Note: the PDK is modified. The flow below ran on ASAP7 with modified .lib files, in which the cells' delays, pin capacitances and power were randomly rescaled. The results are therefore not those of the original ASAP7. The other PDK files (.lef, .gds, wire RC) are unchanged.

File: src/rtl/fir_out_decimator.sv
// Decimates the FIR output stream, scales each kept sample by right shift plus saturation,
// and buffers it in a small FIFO behind a valid/ready port. Define DEC_ROUND_EN for round-half-up.
module fir_out_decimator #(
  parameter int IN_W       = 16,
  parameter int OUT_W      = 8,
  parameter int SHIFT      = 4,
  parameter int DEC_FACTOR = 2,
  parameter int FIFO_DEPTH = 4
) (
  input  logic                          clk,
  input  logic                          res,
  input  logic                          in_valid,
  input  logic [IN_W-1:0]               in_data,
  output logic                          out_valid,
  output logic [OUT_W-1:0]              out_data,
  input  logic                          out_ready,
  output logic                          ovf,
  output logic [$clog2(FIFO_DEPTH):0]   level
);

  localparam int AW = $clog2(FIFO_DEPTH);
  localparam int LW = AW + 1;

  localparam logic [7:0]    CNT_ZERO = 8'd0;
  localparam logic [7:0]    CNT_ONE  = 8'd1;
  localparam logic [7:0]    CNT_LAST = 8'(DEC_FACTOR - 1);
  localparam logic [AW-1:0] PTR_ONE  = AW'(1);
  localparam logic [LW-1:0] LVL_ONE  = LW'(1);
  localparam logic [LW-1:0] LVL_FULL = LW'(FIFO_DEPTH);
  localparam logic [IN_W:0] SAT_MAX  = (IN_W+1)'({OUT_W{1'b1}});
`ifdef DEC_ROUND_EN
  localparam logic [IN_W:0] RND_HALF = (IN_W+1)'(1) << (SHIFT - 1);
`endif

  // Shift at IN_W+1 bits so a rounding carry survives into the saturation compare.
  function automatic logic [OUT_W-1:0] scale_sat(input logic [IN_W-1:0] x);
    logic [IN_W:0] s;
`ifdef DEC_ROUND_EN
    s = ({1'b0, x} + RND_HALF) >> SHIFT;
`else
    s = {1'b0, x} >> SHIFT;
`endif
    if (s > SAT_MAX) scale_sat = {OUT_W{1'b1}};
    else             scale_sat = s[OUT_W-1:0];
  endfunction

  logic [7:0]       cnt_q, cnt_d;
  logic [AW-1:0]    wr_ptr_q, wr_ptr_d;
  logic [AW-1:0]    rd_ptr_q, rd_ptr_d;
  logic [LW-1:0]    level_q, level_d;
  logic             ovf_q, ovf_d;
  logic [OUT_W-1:0] mem_q [FIFO_DEPTH];

  logic             vld_p0;
  logic [OUT_W-1:0] samp_p0;
  logic             full, pop, push;

  // Stage p0: decimation select and scaling, combinational on the input sample
  assign vld_p0  = in_valid && (cnt_q == CNT_ZERO);
  assign samp_p0 = scale_sat(in_data);

  assign full = (level_q == LVL_FULL);
  assign pop  = out_valid && out_ready;
  assign push = vld_p0 && (!full || pop);

  always_comb begin
    cnt_d    = cnt_q;
    wr_ptr_d = wr_ptr_q;
    rd_ptr_d = rd_ptr_q;
    level_d  = level_q;
    ovf_d    = ovf_q;
    if (in_valid) cnt_d = (cnt_q == CNT_LAST) ? CNT_ZERO : cnt_q + CNT_ONE;
    if (push) wr_ptr_d = wr_ptr_q + PTR_ONE;
    if (pop)  rd_ptr_d = rd_ptr_q + PTR_ONE;
    if (vld_p0 && full && !pop) ovf_d = 1'b1;
    case ({push, pop})
      2'b10:   level_d = level_q + LVL_ONE;
      2'b01:   level_d = level_q - LVL_ONE;
      default: level_d = level_q;
    endcase
  end

  always_ff @(posedge clk) begin
    if (res) begin
      cnt_q    <= CNT_ZERO;
      wr_ptr_q <= '0;
      rd_ptr_q <= '0;
      level_q  <= '0;
      ovf_q    <= 1'b0;
    end else begin
      cnt_q    <= cnt_d;
      wr_ptr_q <= wr_ptr_d;
      rd_ptr_q <= rd_ptr_d;
      level_q  <= level_d;
      ovf_q    <= ovf_d;
    end
  end

  // Stage p1: FIFO storage; contents are don't-care until level says otherwise
  always_ff @(posedge clk) begin
    if (push) mem_q[wr_ptr_q] <= samp_p0;
  end

  assign out_valid = (level_q != '0);
  assign out_data  = out_valid ? mem_q[rd_ptr_q] : '0;
  assign ovf       = ovf_q;
  assign level     = level_q;

endmodule

File: config.mk
export PLATFORM = asap7
export DESIGN_NAME = fir_out_decimator
export DESIGN_NICKNAME = d
export VERILOG_FILES = /design/src/rtl/fir_out_decimator.sv
export SDC_FILE = /design/constraint.sdc
export NUM_CORES = 1
export LEC_CHECK = 0
export CORE_MARGIN = 0.5
export CORE_UTILIZATION = 56
export CORNER = WC
export CTS_CLUSTER_SIZE = 40
export DETAILED_ROUTE_END_ITERATION = 16
export DONT_BUFFER_PORTS = 1
export PLACE_DENSITY_LB_ADDON = 0.15
export SLEW_MARGIN = 15
export SYNTH_ARGS = -nofsm -noshare
export SYNTH_HDL_FRONTEND = slang
export SYNTH_SLANG_ARGS = --single-unit
export WC_NLDM_LIB_FILES = /design/modified/asap7sc7p5t_AO_RVT_SS_nldm_211120.lib /design/modified/asap7sc7p5t_INVBUF_RVT_SS_nldm_220122.lib /design/modified/asap7sc7p5t_OA_RVT_SS_nldm_211120.lib /design/modified/asap7sc7p5t_SIMPLE_RVT_SS_nldm_211120.lib /design/modified/asap7sc7p5t_SEQ_RVT_SS_nldm_220123.lib
File: constraint.sdc
# times in ps, capacitances in fF
create_clock -name clk -period 540 [get_ports clk]
set_input_delay 135 -clock clk [delete_from_list [all_inputs] [get_ports clk]]
set_output_delay 135 -clock clk [all_outputs]
set_load 0.5 [all_outputs]
File: asap7_excerpts/config.mk
# Excerpt of asap7/config.mk
# The design's config.mk overrides what is set with ?=.
export DONT_USE_CELLS          = *x1p*_ASAP7* *xp*_ASAP7*
export DONT_USE_CELLS          += SDF* ICG*
export IO_PLACER_H             ?= M4
export IO_PLACER_V             ?= M5
export PLACE_DENSITY ?= 0.60
export MIN_ROUTING_LAYER       ?= M2
export MIN_CLK_ROUTING_LAYER   ?= M4
export MAX_ROUTING_LAYER       ?= M7
File: asap7_excerpts/tech.lef
# Excerpt of asap7/lef/asap7_tech_1x_201209.lef
LAYER M2
  TYPE ROUTING ;
  DIRECTION HORIZONTAL ;
  WIDTH 0.018 ;
  PITCH 0.045 0.036 ;
END M2
LAYER M3
  TYPE ROUTING ;
  DIRECTION VERTICAL ;
  PITCH 0.036 ;
  WIDTH 0.018 ;
END M3
LAYER M4
  TYPE ROUTING ;
  DIRECTION HORIZONTAL ;
  PITCH 0.048 ;
  WIDTH 0.024 ;
END M4
LAYER M5
  TYPE ROUTING ;
  DIRECTION VERTICAL ;
  PITCH 0.048 ;
  WIDTH 0.024 ;
END M5
LAYER M6
  TYPE ROUTING ;
  DIRECTION HORIZONTAL ;
  PITCH 0.064 ;
  WIDTH 0.032 ;
END M6
LAYER M7
  TYPE ROUTING ;
  DIRECTION VERTICAL ;
  PITCH 0.064 ;
  WIDTH 0.032 ;
  TYPE ROUTING ;
  DIRECTION VERTICAL ;
END M7
# Excerpt of asap7/lef/asap7sc7p5t_28_R_1x_220121a.lef
SITE asap7sc7p5t
  CLASS CORE ;
  SIZE 0.054 BY 0.270 ;
END asap7sc7p5t
File: asap7_excerpts/setRC.tcl
# Excerpt of asap7/setRC.tcl
# kohm/um and fF/um, for estimates until the routed wires are extracted.
set_layer_rc -layer M2 -resistance 4.62311E-02 -capacitance 1.84542E-01
set_layer_rc -layer M3 -resistance 3.63251E-02 -capacitance 1.53955E-01
set_layer_rc -layer M4 -resistance 2.03083E-02 -capacitance 1.89434E-01
set_layer_rc -layer M5 -resistance 1.93005E-02 -capacitance 1.71593E-01
set_layer_rc -layer M6 -resistance 1.18619E-02 -capacitance 1.76146E-01
set_layer_rc -layer M7 -resistance 1.25311E-02 -capacitance 1.47030E-01
set_wire_rc -signal -resistance 3.23151E-02 -capacitance 1.73323E-01
set_wire_rc -clock -resistance 5.13971E-02 -capacitance 1.44549E-01
File: asap7_excerpts/modified/cells.lib
/* modified .lib: these are not the original PDK's values */
/* Excerpt of the modified library that the flow read. It holds, for a selection of cell families,
   the type with the most total area after synthesis of the first run. It also covers part of the
   worst setup path after layout of the first run. Some of that path's arcs have their delay table,
   with only the index points near the path's slews and loads. Of an arc's conditions, only those
   that set its delay on the path are kept. Further tables are examples, with their first few index
   points only. Units and nominal conditions, the same in each file, are given once. Other cells,
   attributes and tables are omitted. */
/* /design/modified/asap7sc7p5t_AO_RVT_SS_nldm_211120.lib (modified) */
library (asap7sc7p5t_AO_RVT_SS_nldm_211120) {
  delay_model : table_lookup;
  capacitive_load_unit (1,ff);
  leakage_power_unit : "1pW";
  time_unit : "1ps";
  voltage_unit : "1V";
  input_threshold_pct_fall : 50;
  input_threshold_pct_rise : 50;
  nom_voltage : 0.63;
  output_threshold_pct_fall : 50;
  output_threshold_pct_rise : 50;
  slew_lower_threshold_pct_fall : 10;
  slew_lower_threshold_pct_rise : 10;
  slew_upper_threshold_pct_fall : 90;
  slew_upper_threshold_pct_rise : 90;
  lu_table_template (delay_template_7x7_x1) {
    variable_1 : input_net_transition;
    variable_2 : total_output_net_capacitance;
  }
  cell (AO21x1_ASAP7_75t_R) {
    area : 0.08748;
    leakage_power () {
      value : 1005.21;
    }
    pin (Y) {
      direction : output;
      function : "(A1 * A2) + (B)";
      max_capacitance : 46.08;
      timing () {
        related_pin : "A1";
        timing_sense : positive_unate;
        timing_type : combinational;
        cell_rise (delay_template_7x7_x1) {
          index_1 ("5, 10, 20");
          index_2 ("0.72, 1.44, 2.88");
          values ( \
            "46.1172, 55.9306, 74.0107", \
            "48.4771, 58.2964, 76.3739", \
            "53.0416, 62.7967, 80.8802" \
          );
        }
      }
    }
    pin (A1) {
      direction : input;
      capacitance : 0.545376;
    }
    pin (A2) {
      direction : input;
      capacitance : 0.559947;
    }
    pin (B) {
      direction : input;
      capacitance : 0.560889;
    }
  }
}
/* /design/modified/asap7sc7p5t_INVBUF_RVT_SS_nldm_220122.lib (modified) */
library (asap7sc7p5t_INVBUF_RVT_SS_nldm_211120) {
  lu_table_template (delay_template_7x7_x1) {
    variable_1 : input_net_transition;
    variable_2 : total_output_net_capacitance;
  }
  cell (BUFx10_ASAP7_75t_R) {
    area : 0.20412;
    pin (Y) {
      direction : output;
      function : "A";
      max_capacitance : 368.64;
      timing () {
        related_pin : "A";
        timing_sense : positive_unate;
        timing_type : combinational;
        cell_rise (delay_template_7x7_x1) {
          index_1 ("20, 40, 80, 160");
          index_2 ("11.52, 23.04, 46.08");
          values ( \
            "39.1916, 47.8734, 63.983", \
            "46.7331, 55.3084, 71.3888", \
            "59.0938, 67.8181, 83.8691", \
            "76.4613, 85.5158, 101.637" \
          );
        }
      }
    }
    pin (A) {
      direction : input;
      capacitance : 1.50557;
    }
  }
  cell (BUFx6f_ASAP7_75t_R) {
    area : 0.1458;
    leakage_power () {
      value : 2942.01;
    }
    pin (Y) {
      direction : output;
      function : "A";
      max_capacitance : 184.32;
    }
    pin (A) {
      direction : input;
      capacitance : 1.49978;
    }
  }
  cell (INVx1_ASAP7_75t_R) {
    area : 0.04374;
    leakage_power () {
      value : 480.867;
    }
    pin (Y) {
      direction : output;
      function : "!A";
      max_capacitance : 46.08;
      timing () {
        related_pin : "A";
        timing_sense : negative_unate;
        timing_type : combinational;
        cell_rise (delay_template_7x7_x1) {
          index_1 ("5, 10, 20");
          index_2 ("0.72, 1.44");
          values ( \
            "13.3143, 19.5952", \
            "15.6854, 22.0096", \
            "20.3814, 26.8386" \
          );
        }
      }
    }
    pin (A) {
      direction : input;
      capacitance : 0.648218;
    }
  }
}
/* /design/modified/asap7sc7p5t_OA_RVT_SS_nldm_211120.lib (modified) */
library (asap7sc7p5t_OA_RVT_SS_nldm_211120) {
  lu_table_template (delay_template_7x7_x1) {
    variable_1 : input_net_transition;
    variable_2 : total_output_net_capacitance;
  }
  power_lut_template (power_template_7x7_x1) {
    variable_1 : input_transition_time;
    variable_2 : total_output_net_capacitance;
  }
  cell (OA211x2_ASAP7_75t_R) {
    area : 0.11664;
    pin (Y) {
      direction : output;
      function : "(A1 * B * C) + (A2 * B * C)";
      max_capacitance : 92.16;
      timing () {
        related_pin : "B";
        timing_sense : positive_unate;
        timing_type : combinational;
        when : "(A1 * A2 * C)";
        cell_fall (delay_template_7x7_x1) {
          index_1 ("20, 40, 80");
          index_2 ("1.44, 2.88, 5.76");
          values ( \
            "84.0544, 93.1395, 107.399", \
            "94.31, 103.389, 117.718", \
            "116.504, 125.343, 139.597" \
          );
        }
      }
    }
    pin (A1) {
      direction : input;
      capacitance : 0.420842;
    }
    pin (A2) {
      direction : input;
      capacitance : 0.447705;
    }
    pin (B) {
      direction : input;
      capacitance : 0.339396;
    }
    pin (C) {
      direction : input;
      capacitance : 0.348895;
    }
  }
  cell (OA21x2_ASAP7_75t_R) {
    area : 0.10206;
    leakage_power () {
      value : 948.358;
    }
    pin (Y) {
      direction : output;
      function : "(A1 * B) + (A2 * B)";
      max_capacitance : 92.16;
      timing () {
        related_pin : "A2";
        timing_sense : positive_unate;
        timing_type : combinational;
        cell_fall (delay_template_7x7_x1) {
          index_1 ("10, 20, 40");
          index_2 ("1.44, 2.88");
          values ( \
            "54.7668, 62.4963", \
            "58.7609, 66.4977", \
            "67.8158, 75.5138" \
          );
        }
      }
      internal_power () {
        related_pin : "B";
        when : "(!A1 * A2)";
        rise_power (power_template_7x7_x1) {
          index_1 ("5, 10");
          index_2 ("1.44, 2.88");
          values ( \
            "0.133524, 0.13939", \
            "0.131656, 0.137315" \
          );
        }
      }
    }
    pin (A1) {
      direction : input;
      capacitance : 0.477095;
    }
    pin (A2) {
      direction : input;
      capacitance : 0.504919;
    }
    pin (B) {
      direction : input;
      capacitance : 0.494395;
    }
  }
}
/* /design/modified/asap7sc7p5t_SIMPLE_RVT_SS_nldm_211120.lib (modified) */
library (asap7sc7p5t_SIMPLE_RVT_SS_nldm_211120) {
  lu_table_template (delay_template_7x7_x1) {
    variable_1 : input_net_transition;
    variable_2 : total_output_net_capacitance;
  }
  power_lut_template (power_template_7x7_x1) {
    variable_1 : input_transition_time;
    variable_2 : total_output_net_capacitance;
  }
  cell (AND3x1_ASAP7_75t_R) {
    area : 0.08748;
    leakage_power () {
      value : 949.914;
    }
    pin (Y) {
      direction : output;
      function : "(A * B * C)";
      max_capacitance : 46.08;
      timing () {
        related_pin : "A";
        timing_sense : positive_unate;
        timing_type : combinational;
        cell_rise (delay_template_7x7_x1) {
          index_1 ("5, 10, 20");
          index_2 ("0.72, 1.44, 2.88");
          values ( \
            "41.7483, 49.3429, 62.5184", \
            "43.3241, 50.874, 64.0872", \
            "46.9364, 54.5084, 67.7124" \
          );
        }
      }
    }
    pin (A) {
      direction : input;
      capacitance : 0.510261;
    }
    pin (B) {
      direction : input;
      capacitance : 0.475354;
    }
    pin (C) {
      direction : input;
      capacitance : 0.474619;
    }
  }
  cell (NAND2x1_ASAP7_75t_R) {
    area : 0.08748;
    leakage_power () {
      value : 499.751;
    }
    pin (Y) {
      direction : output;
      function : "(!A) + (!B)";
      max_capacitance : 46.08;
      timing () {
        related_pin : "B";
        timing_sense : negative_unate;
        timing_type : combinational;
        cell_fall (delay_template_7x7_x1) {
          index_1 ("20, 40, 80, 160");
          index_2 ("0.72, 1.44");
          values ( \
            "15.7001, 19.9194", \
            "20.2655, 26.0595", \
            "25.9414, 33.8892", \
            "32.6288, 43.7366" \
          );
        }
      }
      internal_power () {
        related_pin : "B";
        rise_power (power_template_7x7_x1) {
          index_1 ("5, 10");
          index_2 ("0.72, 1.44");
          values ( \
            "0.137802, 0.142113", \
            "0.132143, 0.13754" \
          );
        }
      }
    }
    pin (A) {
      direction : input;
      capacitance : 0.804662;
    }
    pin (B) {
      direction : input;
      capacitance : 0.804266;
    }
  }
  cell (NOR3x1_ASAP7_75t_R) {
    area : 0.16038;
    leakage_power () {
      value : 769.689;
    }
    pin (Y) {
      direction : output;
      function : "(!A * !B * !C)";
      max_capacitance : 46.08;
      timing () {
        related_pin : "A";
        timing_sense : negative_unate;
        timing_type : combinational;
        cell_rise (delay_template_7x7_x1) {
          index_1 ("5, 10");
          index_2 ("0.72, 1.44, 2.88");
          values ( \
            "18.621, 25.0735, 37.6206", \
            "20.0491, 26.5715, 39.1866" \
          );
        }
      }
    }
    pin (A) {
      direction : input;
      capacitance : 1.21192;
    }
    pin (B) {
      direction : input;
      capacitance : 1.17477;
    }
    pin (C) {
      direction : input;
      capacitance : 1.13056;
    }
  }
  cell (OR2x2_ASAP7_75t_R) {
    area : 0.08748;
    leakage_power () {
      value : 1031.17;
    }
    pin (Y) {
      direction : output;
      function : "(A) + (B)";
      max_capacitance : 92.16;
      timing () {
        related_pin : "A";
        timing_sense : positive_unate;
        timing_type : combinational;
        cell_rise (delay_template_7x7_x1) {
          index_1 ("5, 10");
          index_2 ("1.44, 2.88, 5.76");
          values ( \
            "36.8415, 44.3354, 57.8988", \
            "39.501, 46.9878, 60.5939" \
          );
        }
      }
    }
    pin (A) {
      direction : input;
      capacitance : 0.487225;
    }
    pin (B) {
      direction : input;
      capacitance : 0.501426;
    }
  }
  cell (XOR2x2_ASAP7_75t_R) {
    area : 0.16038;
    leakage_power () {
      value : 1316.61;
    }
    pin (Y) {
      direction : output;
      function : "(A * !B) + (!A * B)";
      max_capacitance : 92.16;
      timing () {
        related_pin : "A";
        timing_sense : positive_unate;
        timing_type : combinational;
        when : "!B";
        cell_rise (delay_template_7x7_x1) {
          index_1 ("5, 10, 20");
          index_2 ("1.44, 2.88");
          values ( \
            "53.4544, 63.3346", \
            "55.8114, 65.6705", \
            "59.8717, 69.7305" \
          );
        }
      }
    }
    pin (A) {
      direction : input;
      capacitance : 0.762529;
    }
    pin (B) {
      direction : input;
      capacitance : 0.81104;
    }
  }
}
/* /design/modified/asap7sc7p5t_SEQ_RVT_SS_nldm_220123.lib (modified) */
library (asap7sc7p5t_SEQ_RVT_SS_nldm_220123) {
  lu_table_template (delay_template_7x7) {
    variable_1 : input_net_transition;
    variable_2 : total_output_net_capacitance;
  }
  power_lut_template (passive_power_template_7x1) {
    variable_1 : input_transition_time;
  }
  cell (DFFHQNx1_ASAP7_75t_R) {
    area : 0.2916;
    leakage_power () {
      value : 2298.22;
    }
    pin (QN) {
      direction : output;
      function : "IQN";
      max_capacitance : 46.08;
    }
    pin (CLK) {
      direction : input;
      capacitance : 0.397508;
      internal_power () {
        when : "(!D * !QN)";
        fall_power (passive_power_template_7x1) {
          index_1 ("5, 10, 20");
          values ( \
            "0.555101, 0.552515, 0.547475" \
          );
        }
      }
    }
    pin (D) {
      direction : input;
      capacitance : 0.467006;
    }
    ff (IQN,IQNN) {
      clocked_on : "CLK";
      next_state : "!D";
    }
  }
  cell (DFFHQNx2_ASAP7_75t_R) {
    area : 0.30618;
    pin (QN) {
      direction : output;
      function : "IQN";
      max_capacitance : 92.16;
      timing () {
        related_pin : "CLK";
        timing_sense : non_unate;
        timing_type : rising_edge;
        cell_rise (delay_template_7x7) {
          index_1 ("20, 40, 80");
          index_2 ("1.44, 2.88, 5.76");
          values ( \
            "103.529, 114.467, 131.71", \
            "111.903, 122.823, 140.074", \
            "124.731, 135.66, 152.906" \
          );
        }
      }
    }
    pin (CLK) {
      direction : input;
      capacitance : 0.398871;
    }
    pin (D) {
      direction : input;
      capacitance : 0.467321;
    }
    ff (IQN,IQNN) {
      clocked_on : "CLK";
      next_state : "!D";
    }
  }
}
The following results are with the modified .lib, not the original.
# ---- After elaboration in Yosys (flattened, before gate mapping)
# Memories as Yosys holds them, arrays and structs flattened. A register that Yosys moved wholly into a read port is not among the register bits.
# Index checks and enable logic that the tools add are counted.
dict set report word_totals {
  reg_bits 16
  ramBits 32
  inputBits 20
  out_inout_bits 13
  word_cells 35
  memories 1
}
dict set report classes {
  n_addsub 5
  n_lt_le_gt_ge 1
  n_eq_ne 4
  n_mux 8
  n_reduce_logical 11
}
# memory depth width rd rd_clocked_by_memory_dff write_ports line_no
set mem_list {}
lappend mem_list {mem_q 4 8 1 1 1 52} ;# logic [OUT_W-1:0] mem_q [FIFO_DEPTH];
# op n
set ops {}
lappend ops {{two-way mux 8 bit} 3}
lappend ops {{greater-than comparator 12 x 8 -> 1 bit, second input constant} 1}
lappend ops {{adder 8 x 1 -> 8 bit, second input constant} 1}
lappend ops {{equality test 8 x 1 -> 1 bit, second input constant} 1}
lappend ops {{zero test 8 bit} 1}
lappend ops {{one-hot mux 3 bit (2 select lines)} 1}
lappend ops {{logical AND 1 bit} 5}
lappend ops {{adder 2 x 1 -> 2 bit, second input constant} 2}
lappend ops {{two-way mux 2 bit} 2}
lappend ops {{adder 3 x 1 -> 3 bit, second input constant} 1}
lappend ops {{equality test 3 bit, second input constant} 1}
lappend ops {{nonzero test 3 bit} 1}
lappend ops {{subtractor 3 x 1 -> 3 bit, second input constant} 1}
lappend ops {{equality test 2 x 1 -> 1 bit, second input constant} 1}
lappend ops {{equality test 2 bit, second input constant} 1}
lappend ops {{zero test 1 bit} 2}
lappend ops {{two-way mux 1 bit} 2}
lappend ops {{nonzero test 2 bit} 1}
lappend ops {{logical OR 1 bit} 1}

# ---- Logic depth before layout (Yosys ltp)
# Gate-level depths: netlist of the first run.
dict set report depth {
  word_depth 6
  mapped_depth 7
  depth_no_buf 5
}

# ---- Least setup slack after synthesis of the first run
# OpenSTA, ideal clock, no wires.
dict set report synth_path {
  kind {in2reg}
  from {in in_valid}
  to {reg cnt_q[7]}
  setup_ps 35.7
  arrival_ps 497.3
  path_slack_ps 7.0
  path_stages 5
  path_buffers 0
  cell_sequence {INVx2 -> OR5x1 -> OR4x2 -> XOR2x2 -> AND2x2}
}
# item line_no
set synth_lines {}
lappend synth_lines {{from (decl)} 12} ;# input logic in_valid,
lappend synth_lines {{to (signal assigned)} 91} ;# cnt_q <= cnt_d;
lappend synth_lines {{to (decl)} 47} ;# logic [7:0] cnt_q, cnt_d;

# ---- Use of the excerpt's cells after synthesis of the first run
# cell_type n area_um2
set synth_cell_usage {}
lappend synth_cell_usage {DFFHQNx1 50 14.580}
lappend synth_cell_usage {NAND2x1 55 4.811}
lappend synth_cell_usage {OA21x2 42 4.287}
lappend synth_cell_usage {OA211x2 16 1.866}
lappend synth_cell_usage {AND3x1 16 1.400}
lappend synth_cell_usage {INVx1 26 1.137}
lappend synth_cell_usage {OR2x2 10 0.875}
lappend synth_cell_usage {BUFx6f 4 0.583}
lappend synth_cell_usage {XOR2x2 3 0.481}
lappend synth_cell_usage {AO21x1 2 0.175}
lappend synth_cell_usage {NOR3x1 1 0.160}
lappend synth_cell_usage {{types not in the excerpt (17)} 47 5.380}
lappend synth_cell_usage {total 272 35.736}

# ---- Cell delays on the worst setup path of the routed design of the first run
# With extracted wires. A load is pins plus wire; the timer also models wire resistance, so a delay can differ from the table's value at that load.
dict set report layout_path_start {
  kind {reg2out}
  launch_clk_at_ps 89.0
}
# cell_type pins edge_in_out wire_delay_in_ps in_slew_ps load_fF cell_delay_ps
set layout_arcs {}
lappend layout_arcs {DFFHQNx2 {CLK -> QN} {rise -> rise} 0.0 62.0 1.53 119.7}
lappend layout_arcs {BUFx10 {A -> Y} {rise -> rise} 0.1 41.0 23.75 53.8}
lappend layout_arcs {NAND2x1 {B -> Y} {rise -> fall} 5.4 50.4 0.43 19.2}
lappend layout_arcs {OA211x2 {B -> Y} {fall -> fall} 0.0 20.7 0.65 79.4}
lappend layout_arcs {OA21x2 {A2 -> Y} {fall -> fall} 0.1 29.5 1.36 62.5}
dict set report layout_capture {
  arrival_ps 429.5
  required_time_ps 405.0
  path_slack_ps -24.5
}

The following results are with the modified .lib, not the original.
==> results of run 1 <==
==> flip-flops by register name, summed over array words and instances, names as in the netlist, named ones only <==
| register | flops |
|---|---|
| cnt_q | 8 |
| level | 3 |
| ovf | 1 |
| rd_ptr_q | 2 |
| wr_ptr_q | 2 |
| mem_q | 32 |
==> timing repair <==
| item | 4_1_cts | 5_1_grt |
|---|---|---|
| gates cloned | 0 | 1 |
| endpoints found under the setup margin | 8 | 24 |
| pin swaps | 0 | 6 |
| setup buffers | 0 | 1 |
| gates resized for setup | 5 | 8 |
==> layer usage <==
layer | up-vias | part of all wire [%]
M1 | 929 | -
M2 | 1176 | 43
M3 | 110 | 46
M4 | 20 | 7.5
M5 | 0 | 3.2
M6 | 0 | 0
M7 | - | 0
==> cell type report <==
| type | instances | area [sq um] |
|---|---|---|
| clock inverter | 3 | 0.160 |
| clock buffer | 5 | 0.365 |
| multi-input combinational | 181 | 18.7 |
| timing repair buffer | 15 | 1.43 |
| inverter | 28 | 1.28 |
| sequential | 50 | 14.6 |
| fill | 361 | 23.9 |
| tap | 58 | 1.69 |
==> kinds of logic (layout without fill, tap and decap cells) <==
group                  count (synthesis)  after routing  synth area share [%]
AND/OR/NAND/NOR                      111            111                  29.5
buffers and inverters                 41             51                  8.16
AO/OA/AOI/OAI                         65             65                  19.3
flip-flops                            50             50                  40.8
XOR/XNOR                               5              5                  2.24
==> cells in the mapped netlist (2+ instances only) <==
cell type and number:
AND2x2 6, AND3x1 16, AND4x1 3, AND4x2 3, AO21x1 2, BUFx12f 2
BUFx2 5, BUFx3 2, BUFx6f 4, DFFHQNx1 50, INVx1 26, NAND2x1 55
NAND3x2 2, OA211x2 16, OA21x2 42, OAI21x1 4, OR2x2 10, OR3x1 5
OR4x1 4, OR5x1 4, XNOR2x2 2, XOR2x2 3
==> placed cells by master (no fill, tap or decap), types with 4 or more instances in the layout <==
| cell type | instances |
|---|---|
| DFFHQNx1 | 49 |
| NAND2x1 | 47 |
| OA21x2 | 42 |
| INVx1 | 26 |
| OA211x2 | 16 |
| AND3x1 | 16 |
| BUFx2 | 13 |
| OR2x2 | 10 |
| NAND2x2 | 8 |
| AND2x2 | 6 |
| OR3x1 | 5 |
| INVx2 | 4 |
| OAI21x1 | 4 |
| OR4x1 | 4 |
| OR5x1 | 4 |
| BUFx3 | 4 |
==> power groups by stage <==
stage | Combinational, mW | Clock (mW) | Sequential (mW)
after CTS | 0.0250 | 0.0355 | 0.116
after global routing | 0.0269 | 0.0376 | 0.116
final | 0.0256 | 0.0344 | 0.116
after floorplan | 0.0235 | 0 | 0.120
after global placement | 0.0245 | 0 | 0.120
after detailed placement | 0.0246 | 0 | 0.120
==> through the flow <==
step | total power, mW | instance area, sq um | worst slack [ps] | hold WS (ps) | util (%)
after global placement | 0.145 | 37.0 | 23.8 | 124 | 59.5
after detailed placement | 0.145 | 37.0 | 25.6 | 125 | 59.5
after global routing | 0.181 | 38.2 | -38.5 | 9.82 | 61.5
after CTS | 0.176 | 37.6 | -25.2 | 16.9 | 60.5
after floorplan | 0.144 | 35.7 | 7.02 | 121 | -
final | 0.176 | 38.2 | -24.5 | 18.8 | 61.5
==> path summary, 6_finish.rpt <==
| check | slack (ps) | depth (start not counted) | endpoint |
|---|---|---|---|
| worst max-delay path | -24 | 4 | out_data[4] |
| worst min-delay path | 19 | 1 | level[1]$_SDFFE_PP0P_ |
| worst max register to register | 6 | 6 | mem_q[2][2]$_DFFE_PP_ |
| worst min register to register | 123 | 2 | flip-flop |
==> critical path: stages, from the launching register on <==
cell      delay, ps
DFFHQNx2        120
BUFx10           54
NAND2x1          19
OA211x2          79
OA21x2           63
==> flow_metrics.py, run 1 <==
metrics = {
    "placed_design": {
        "io_buffers": 0,
        "place_congestion": 0.551,
        "dp.final_hpwl_um": 349,
        "post-place-cells": 330,
    },
    "clocking": {
        "insertion_delay_ps": 89,
        "htreeDepth": 2,
        "cts_sinks": 50,
        "cts_hold_repair.buffers": 0,
        "numCtsBuffers": 5,
        "cts_tree": "done",
        "clk_pin_slew_ps": 62,
        "clockRootBuffer": "BUFx2",
        "cts_buffer_depth": 2,
    },
    "status": {
        "violations": "setup timing",
        "status": "finished, violations left",
    },
    "timing": {
        "min_period_ps": 564,
        "setup_tns_ps": -156,
        "layout_setup_ws_ps": -24.5,
        "timing.slew.headroom_pct": 37.0,
        "finalSetupViolCount": 8,
        "fmax_ghz": 1.77,
        "worst_pin_slew_ps": 202,
        "rsz0062_at_grt": "true",
        "period_share_pct": 105,
        "finalHoldViolations": 0,
        "finalClockSkew_ps": 9.49,
        "finalMaxSlewViolations": 0,
    },
    "worst_setup_path": {
        "crit_arrival_ps": 429,
        "worstPathRequired_ps": 405,
        "critPathCaptureType": "output port",
        "crit_path_start_kind": "flip-flop",
        "critPathMaxFanout": 32,
        "critPathKind": "reg2out",
        "timing.rr.start": "cnt_q[0]$_SDFFE_PP0P_",
    },
    "synthesis": {
        "synthFlopType": "DFFHQNx1",
        "synth_area_sq_um": 35.7,
        "synth.area.top_cells": "DFFHQNx1, NAND2x1, OA21x2, OA211x2, AND3x1",
        "synth-seq-area-share_pct": 40.8,
        "syn-num-nets": 292,
        "synth.distinct_cells": 28,
        "yosysWarnings": 1,
        "synth.top_cell.area_share_pct": 40.8,
        "syn_area_per_cell_sq_um": 0.131,
        "synth-seq-cells": 50,
        "synth.largest_area_cell": "DFFHQNx1",
        "syn_inst": 272,
        "synthArstFlopShare_pct": 0,
    },
    "floorplan": {
        "initial_core_util_pct": 57.5,
        "rows": 29,
        "dieWidth_um": 8.99,
        "ios": 33,
        "die_area_sq_um": 80.8,
        "die_height_um": 8.99,
        "core_area_sq_um": 62.2,
    },
    "global_routing": {
        "grt_util_m3_pct": 15.9,
        "top_usage_layer": "M2",
        "grt_max_degree": 33,
        "grt_pass1_vias": 1998,
        "grt.overflow.total": 0,
        "track_usage_pct": 8.60,
        "use_m2_pct": 21.1,
        "grt_pass1_wl_um": 855,
        "use_m4_pct": 2.36,
    },
    "pwr": {
        "p_seq_share_pct": 65.9,
        "power_leakage_nw": 277,
        "clkPwrFrac_pct": 19.6,
        "power_per_cell_area_nw_per_um2": 4600,
        "peakVddDrop_uv": 1130,
        "p_sw_uw": 38.7,
        "combPwrFrac_pct": 14.5,
        "p_int_uw": 137,
        "swShare_pct": 22.0,
    },
    "min_path": {
        "hold_class": "in2reg",
        "hold_start": "res",
    },
    "drt": {
        "vias": 2235,
        "wl_um": 536,
        "viasPerCell": 6.57,
        "dr_wl_m4_um": 40,
        "wl_m3_um": 246,
        "first_pass_iters": 4,
        "drc": 0,
        "wl_m2_um": 231,
        "route.detailed.wl_per_inst_um": 1.58,
        "drt_iter0_drc": 56,
        "ant_nets": 0,
    },
    "cells_and_area": {
        "antenna_cells": 0,
        "final_nets": 301,
        "area_growth_pct": 6.98,
        "drive_gt1_share_pct": 42.2,
        "finalNonFillerCells": 340,
    },
    "job": {
        "drv_cap": 0,
    },
}
Power figures use the tool's default switching activity.
==> run 2, diff against run 1 <==
--- a/config.mk
+++ b/config.mk
@@ -6,8 +6,9 @@
 export NUM_CORES = 1
 export LEC_CHECK = 0
 export CORE_MARGIN = 0.5
-export CORE_UTILIZATION = 56
+export CORE_UTILIZATION = 55
 export CORNER = WC
+export CTS_BUF_LIST = BUFx4_ASAP7_75t_R
 export CTS_CLUSTER_SIZE = 40
 export DETAILED_ROUTE_END_ITERATION = 16
 export DONT_BUFFER_PORTS = 1
==> constraint.sdc (replaced) <==
# times in ps, capacitances in fF
create_clock -name clk -period 540 [get_ports clk]
set_input_delay 135 -clock clk [delete_from_list [all_inputs] [get_ports clk]]
set_output_delay 135 -clock clk [all_outputs]
set_load 1 [all_outputs]
The following results are with the modified .lib, not the original.
==> run 2 against run 1 <==
  * The flow still finishes with violations (setup timing)
  * Final cell count fell by 0.59%
  * Clock skew down 3.6 ps
  * Setup slack improved by 9.7 ps
  * Non-clock buffer count decreased by 1
  * Cell area fell by 1.1%
  * Sequential share of layout area rose by 0.44 points
  * Register-to-register slack gained 15 ps
  * Critical endpoint is now out_data[0]
  * Largest cell class unchanged
  * Largest power group unchanged
==> flow_metrics.py, run 2 (same netlist as run 1, synthesis figures left out) <==
metrics = {
    "status": {
        "status": "finished, violations left",
        "violations": "setup timing",
    },
    "drt": {
        "viasPerCell": 6.45,
        "top_layer": "M5",
        "wl_m2_um": 243,
        "wl_m3_um": 231,
        "drc": 0,
        "route.detailed.wl_per_inst_um": 1.56,
        "wl_um": 527,
        "vias": 2180,
        "first_pass_iters": 2,
        "ant_nets": 0,
        "drt_iter0_drc": 43,
        "dr_wl_m4_um": 37,
    },
    "cells_and_area": {
        "antenna_cells": 0,
        "final_nets": 300,
        "layout_common_cells": "NAND2x1, DFFHQNx1, OA21x2",
        "fin_util_pct": 60.4,
        "drive_gt1_share_pct": 38.9,
        "final_common_cell": "NAND2x1",
        "largest_reg_flops": 32,
        "area_growth_pct": 5.75,
        "max_flop_register": "mem_q",
    },
    "floorplan": {
        "die_area_sq_um": 82.1,
        "dieWidth_um": 9.06,
        "core_area_sq_um": 62.6,
        "ios": 33,
        "die_height_um": 9.06,
        "initial_core_util_pct": 57.1,
        "rows": 29,
    },
    "pwr": {
        "power_per_cell_area_nw_per_um2": 4770,
        "peakVddDrop_uv": 1250,
        "p_sw_uw": 37.5,
        "p_seq_share_pct": 64.4,
        "p_int_uw": 143,
        "combPwrFrac_pct": 13.8,
        "clkPwrFrac_pct": 21.8,
        "power_leakage_nw": 273,
        "swShare_pct": 20.8,
        "finalPower_uw": 180,
    },
    "timing": {
        "rsz0062_at_grt": "true",
        "finalHoldViolations": 0,
        "period_share_pct": 103,
        "finalClockSkew_ps": 5.88,
        "finalSetupViolCount": 8,
        "hold-worst-slack_ps": 30.1,
        "worst_pin_slew_ps": 199,
        "timing.slew.headroom_pct": 37.9,
        "layout_setup_ws_ps": -14.7,
        "fmax_ghz": 1.80,
        "finalMaxSlewViolations": 0,
        "min_period_ps": 555,
    },
    "global_routing": {
        "track_usage_pct": 8.46,
        "grt_pass1_wl_um": 865,
        "grt_pass1_vias": 1998,
        "grt.overflow.total": 0,
        "grt_max_degree": 33,
    },
    "worst_setup_path": {
        "critPathMaxFanout": 32,
        "crit_arrival_ps": 420,
        "critPathCaptureType": "output port",
        "critPathKind": "reg2out",
        "worstPathRequired_ps": 405,
        "crit_path_start_kind": "flip-flop",
        "rrSetupSlack_ps": 20,
    },
    "clocking": {
        "cts_buffer_depth": 2,
        "clockRootBuffer": "BUFx4",
        "insertion_delay_ps": 86,
        "clk_pin_slew_ps": 38,
        "numCtsBuffers": 5,
        "htreeDepth": 2,
        "cts_sinks": 50,
        "cts_tree": "done",
    },
    "placed_design": {
        "dp.final_hpwl_um": 370,
        "io_buffers": 0,
        "dp_slack_ps": 24.3,
        "place_congestion": 0.532,
    },
    "job": {
        "drv_cap": 0,
    },
    "min_path": {
        "hold_class": "in2reg",
    },
}
[run 2: cell types whose count changed in the layout (fill, tap and decap cells not counted)]
| cell | change |
|---|---|
| BUFx4 | +5 |
| BUFx2 | -4 |
| INVx2 | -2 |
| NAND2x1 | +7 |
| INVx1 | +1 |
| BUFx3 | -2 |
| NAND2x2 | -7 |
[run 2: power by group through the flow]
stage	combinational (mW)	sequential (mW)	clock [mW]
5_1_grt	0.0263	0.116	0.0427
2_1_floorplan	0.0240	0.120	0
3_5_place_dp	0.0249	0.120	0
4_1_cts	0.0251	0.116	0.0404
3_3_place_gp	0.0248	0.120	0
6_report	0.0249	0.116	0.0393
[run 2: timing repair]
item | CTS | global route
endpoints found under the setup margin | 8 | 8
resized for setup | 3 | 1
hold endpoints to repair | 0 | 0
pin swaps | 0 | 0
setup buffers | 1 | 0
hold buffers | 0 | 0
[run 2: critical path, stage by stage, from the launching register on]
cell and delay, ps:
DFFHQNx2 112, BUFx10 55, NAND2x1 19, OA211x2 79, OA21x2 64
[run 2: final cells by class]
cell class | count | area (sq um)
repair buffers | 14 | 1.33
fillers | 344 | 24.8
clock buffers | 5 | 0.510
flip-flops and latches | 50 | 14.6
well taps | 58 | 1.69
inverters | 28 | 1.28
clock inverters | 2 | 0.0875
multi-input cells | 181 | 18.3
[run 2: stage by stage]
stage               area (sq um)  setup TNS (ps)  cells
floorplan                   35.7               0    272
global placement            37.0               0    330
detailed placement          37.0               0    330
CTS                         37.7            -111    338
global route                37.8            -206    338
finish                      37.8            -101    338
[run 2: path summary, 6_finish.rpt]
kind / start / endpoint / depth (start not counted)
worst min register to register: cnt_q[3]$_SDFFE_PP0P_ / cnt_q[3]$_SDFFE_PP0P_ / 2
worst max-delay path: flip-flop / out_data[0] / 4
worst min-delay path: res / level[1]$_SDFFE_PP0P_ / 1
worst max register to register: cnt_q[0]$_SDFFE_PP0P_ / mem_q[2][7]$_DFFE_PP_ / 6
[run 2: routing by layer]
metal  up-vias  GRT usage [%]
M1         926              -
M2        1139           21.2
M3          94           15.4
M4          21           2.80
M5           0           2.05
M6           0              0
M7           -              0
==> run 3, diff against run 2 <==
--- a/config.mk
+++ b/config.mk
@@ -5,6 +5,7 @@
 export SDC_FILE = /design/constraint.sdc
 export NUM_CORES = 1
 export LEC_CHECK = 0
+export ABC_AREA = 1
 export CORE_MARGIN = 0.5
 export CORE_UTILIZATION = 55
 export CORNER = WC
@@ -13,7 +14,6 @@
 export DETAILED_ROUTE_END_ITERATION = 16
 export DONT_BUFFER_PORTS = 1
 export PLACE_DENSITY_LB_ADDON = 0.15
-export SLEW_MARGIN = 15
 export SYNTH_ARGS = -nofsm -noshare
 export SYNTH_HDL_FRONTEND = slang
 export SYNTH_SLANG_ARGS = --single-unit
The following results are with the modified .lib, not the original.
==> run 3 against run 2 <==
  * The flow still finishes with violations (setup timing)
  * Routed wire length increased by 15%
  * Register-to-register slack got worse by 9.6 ps
  * First-iteration DRC count decreased by 58%
  * Maximum frequency decreased by 8.0%
  * Clock-buffer cell count increased by 1
  * Setup slack got worse by 48 ps
  * Synthesized cell count increased by 13%
  * Non-clock buffer count increased by 4
  * Synthesized area increased by 7.3%
  * Clock skew decreased by 0.051 ps
  * Flip-flop and latch count unchanged
  * Sequential share of layout area decreased by 3.6 points
==> flow_metrics.py, run 3 <==
metrics = {
    "timing": {
        "fmax_ghz": 1.66,
        "finalSetupViolCount": 8,
        "period_share_pct": 112,
        "setup_tns_ps": -457,
        "finalClockSkew_ps": 5.83,
        "rsz0062_at_grt": "true",
        "finalMaxSlewViolations": 0,
        "timing.slew.headroom_pct": 41.5,
        "min_period_ps": 603,
        "worst_pin_slew_ps": 187,
        "layout_setup_ws_ps": -62.8,
        "finalHoldViolations": 0,
    },
    "global_routing": {
        "track_usage_pct": 8.94,
        "grt.overflow.total": 0,
        "grt_util_m3_pct": 19.7,
        "grt_max_degree": 18,
        "grt_pass1_wl_um": 986,
        "use_m2_pct": 18.7,
        "grt_pass1_vias": 2336,
        "use_m4_pct": 2.63,
        "top_usage_layer": "M3",
    },
    "placed_design": {
        "dp.final_hpwl_um": 451,
        "io_buffers": 0,
        "dpl_cell_area_sq_um": 40.3,
        "place_congestion": 0.515,
    },
    "drt": {
        "wl_um": 606,
        "ant_nets": 0,
        "route.detailed.wl_per_inst_um": 1.58,
        "vias": 2335,
        "drt_iter0_drc": 18,
        "viasPerCell": 6.08,
        "first_pass_iters": 4,
        "drc": 0,
    },
    "synthesis": {
        "synth-seq-area-share_pct": 38.0,
        "yosysMostFrequentCell": "NAND2x1",
        "synth.area.top_cells": "DFFHQNx1, NAND2x1, OAI21x1, INVx1, AOI21x1",
        "synth_area_sq_um": 38.3,
        "syn_area_per_cell_sq_um": 0.124,
        "syn-num-nets": 328,
        "synth-seq-cells": 50,
        "synth.largest_area_cell": "DFFHQNx1",
        "ys_top_cells_by_count": "NAND2x1, DFFHQNx1, OAI21x1",
        "synthArstFlopShare_pct": 0,
        "syn_inst": 308,
        "synth.distinct_cells": 21,
        "synth.top_cell.area_share_pct": 38.0,
        "synthFlopType": "DFFHQNx1",
        "yosysWarnings": 1,
    },
    "worst_setup_path": {
        "crit_arrival_ps": 468,
        "critPathKind": "reg2out",
        "ff2ff_path_depth": 7,
        "crit_path_start_kind": "flip-flop",
        "slowest_stage": "DFFHQNx1",
        "cp_cell_sequence": "INVx2 -> AO21x1 -> AOI21x1 -> OAI21x1 -> INVx1",
        "r2r-end": "mem_q[3][6]$_DFFE_PP_",
        "critPathCaptureType": "output port",
        "worstPathRequired_ps": 405,
        "critPathMaxStageDelay_ps": 116,
        "critPathMaxFanout": 8,
        "rrSetupSlack_ps": 10,
        "timing.rr.start": "level[0]$_SDFFE_PP0P_",
    },
    "pwr": {
        "clkPwrFrac_pct": 14.6,
        "peakVddDrop_uv": 1790,
        "combPwrFrac_pct": 25.3,
        "p_seq_share_pct": 60.2,
        "power_per_cell_area_nw_per_um2": 7270,
        "power_leakage_nw": 273,
        "p_sw_uw": 88.5,
        "p_int_uw": 214,
        "swShare_pct": 29.3,
    },
    "cells_and_area": {
        "final_common_cell": "NAND2x1",
        "area_growth_pct": 8.56,
        "antenna_cells": 0,
        "largest_reg_flops": 32,
        "layout_common_cells": "NAND2x1, DFFHQNx1, OAI21x1",
        "max_flop_register": "mem_q",
        "drive_gt1_share_pct": 16.7,
        "final_nets": 343,
        "stdcell_area_sq_um": 41.6,
    },
    "clocking": {
        "cts_tree": "done",
        "htreeDepth": 2,
        "clk_pin_slew_ps": 40,
        "cts_sinks": 50,
        "cts_buffer_depth": 2,
        "cts_hold_repair.buffers": 0,
        "numCtsBuffers": 5,
        "clockRootBuffer": "BUFx4",
        "insertion_delay_ps": 87,
    },
    "min_path": {
        "hold_class": "in2reg",
        "min_to": "rd_ptr_q[1]$_SDFFE_PP0P_",
        "hold_start": "res",
        "whs_path_depth": 2,
    },
    "floorplan": {
        "rows": 30,
        "die_area_sq_um": 87.4,
        "core_area_sq_um": 66.9,
        "dieWidth_um": 9.35,
        "ios": 33,
        "initial_core_util_pct": 57.3,
        "die_height_um": 9.35,
    },
    "status": {
        "violations": "setup timing",
        "status": "finished, violations left",
    },
    "job": {
        "drv_cap": 0,
    },
}
-- run 3: changes by cell type after synthesis, moves of 9 or more --
cell	change
NAND2x1	+12
AO21x1	+15
AOI21x1	+15
OA21x2	-42
OR2x2	-10
OA211x2	-16
OAI21x1	+41
INVx1	+18
NOR2x1	+9
-- run 3: kinds of logic (layout without fill, tap and decap cells) --
| family | Yosys count | after routing | share of synthesized area [%] |
|---|---|---|---|
| buffers and inverters | 62 | 78 | 8.22 |
| AND/OR/NAND/NOR | 117 | 117 | 30.8 |
| AO/OA/AOI/OAI | 78 | 78 | 22.4 |
| flip-flops | 50 | 50 | 38.0 |
| XOR/XNOR | 1 | 1 | 0.456 |
-- run 3: power groups by stage --
stage	Clock [mW]	Combinational, mW	Sequential, mW
after floorplan	0	0.0646	0.186
after global placement	0	0.0743	0.187
after detailed placement	0	0.0755	0.187
after CTS	0.0447	0.0760	0.182
after global routing	0.0466	0.0813	0.184
final	0.0441	0.0764	0.182
-- run 3: through the flow --
| stage | hold WS, ps | instances | power (mW) | worst slack, ps | utilization (%) |
|---|---|---|---|---|---|
| after global placement | 99.4 | 371 | 0.261 | 15.6 | 60.3 |
| after floorplan | 96.8 | 308 | 0.251 | 7.01 | - |
| after global routing | 62.6 | 384 | 0.312 | -86.4 | 62.2 |
| after CTS | 64.5 | 379 | 0.303 | -66.6 | 61.4 |
| after detailed placement | 101 | 371 | 0.263 | 13.3 | 60.3 |
| final | 66.9 | 384 | 0.302 | -62.8 | 62.2 |
-- run 3: timing repair --
action | 4_1_cts | 5_1_grt
pin swaps | 0 | 4
resized for setup | 3 | 4
endpoints found under the setup margin | 8 | 40
setup buffers | 0 | 5
-- run 3: how the worst max path moves through the flow --
stage                     slack, ps                   from  cells after the start                     to
after floorplan                   7  level[0]$_SDFFE_PP0P_                      9              flip-flop
after global placement           16              flip-flop                      6            out_data[7]
after detailed placement         13  level[0]$_SDFFE_PP0P_                      7  mem_q[2][6]$_DFFE_PP_
after CTS                       -67              flip-flop                      5            out_data[6]
after global routing            -86              flip-flop                      5            out_data[5]
final                           -63              flip-flop                      5            out_data[5]
-- run 3: final cells by class --
type / instances / area, sq um
multi-input cells: 196 / 20.7
repair buffers: 18 / 1.37
clock inverters: 2 / 0.102
well taps: 60 / 1.75
clock buffers: 6 / 0.612
flip-flops and latches: 50 / 14.6
fillers: 389 / 25.3
inverters: 52 / 2.46
-- run 3: layer usage --
metal,wire [um],up-vias
M7,0,-
M6,0,0
M5,10,0
M4,35,18
M3,329,79
M2,230,1245
M1,-,993
-- run 3: critical path: cells and delay by family (launching register included) --
kind	cells	cell delay, ps
compound gates	3	176
buf+inv	2	86
flops	1	116
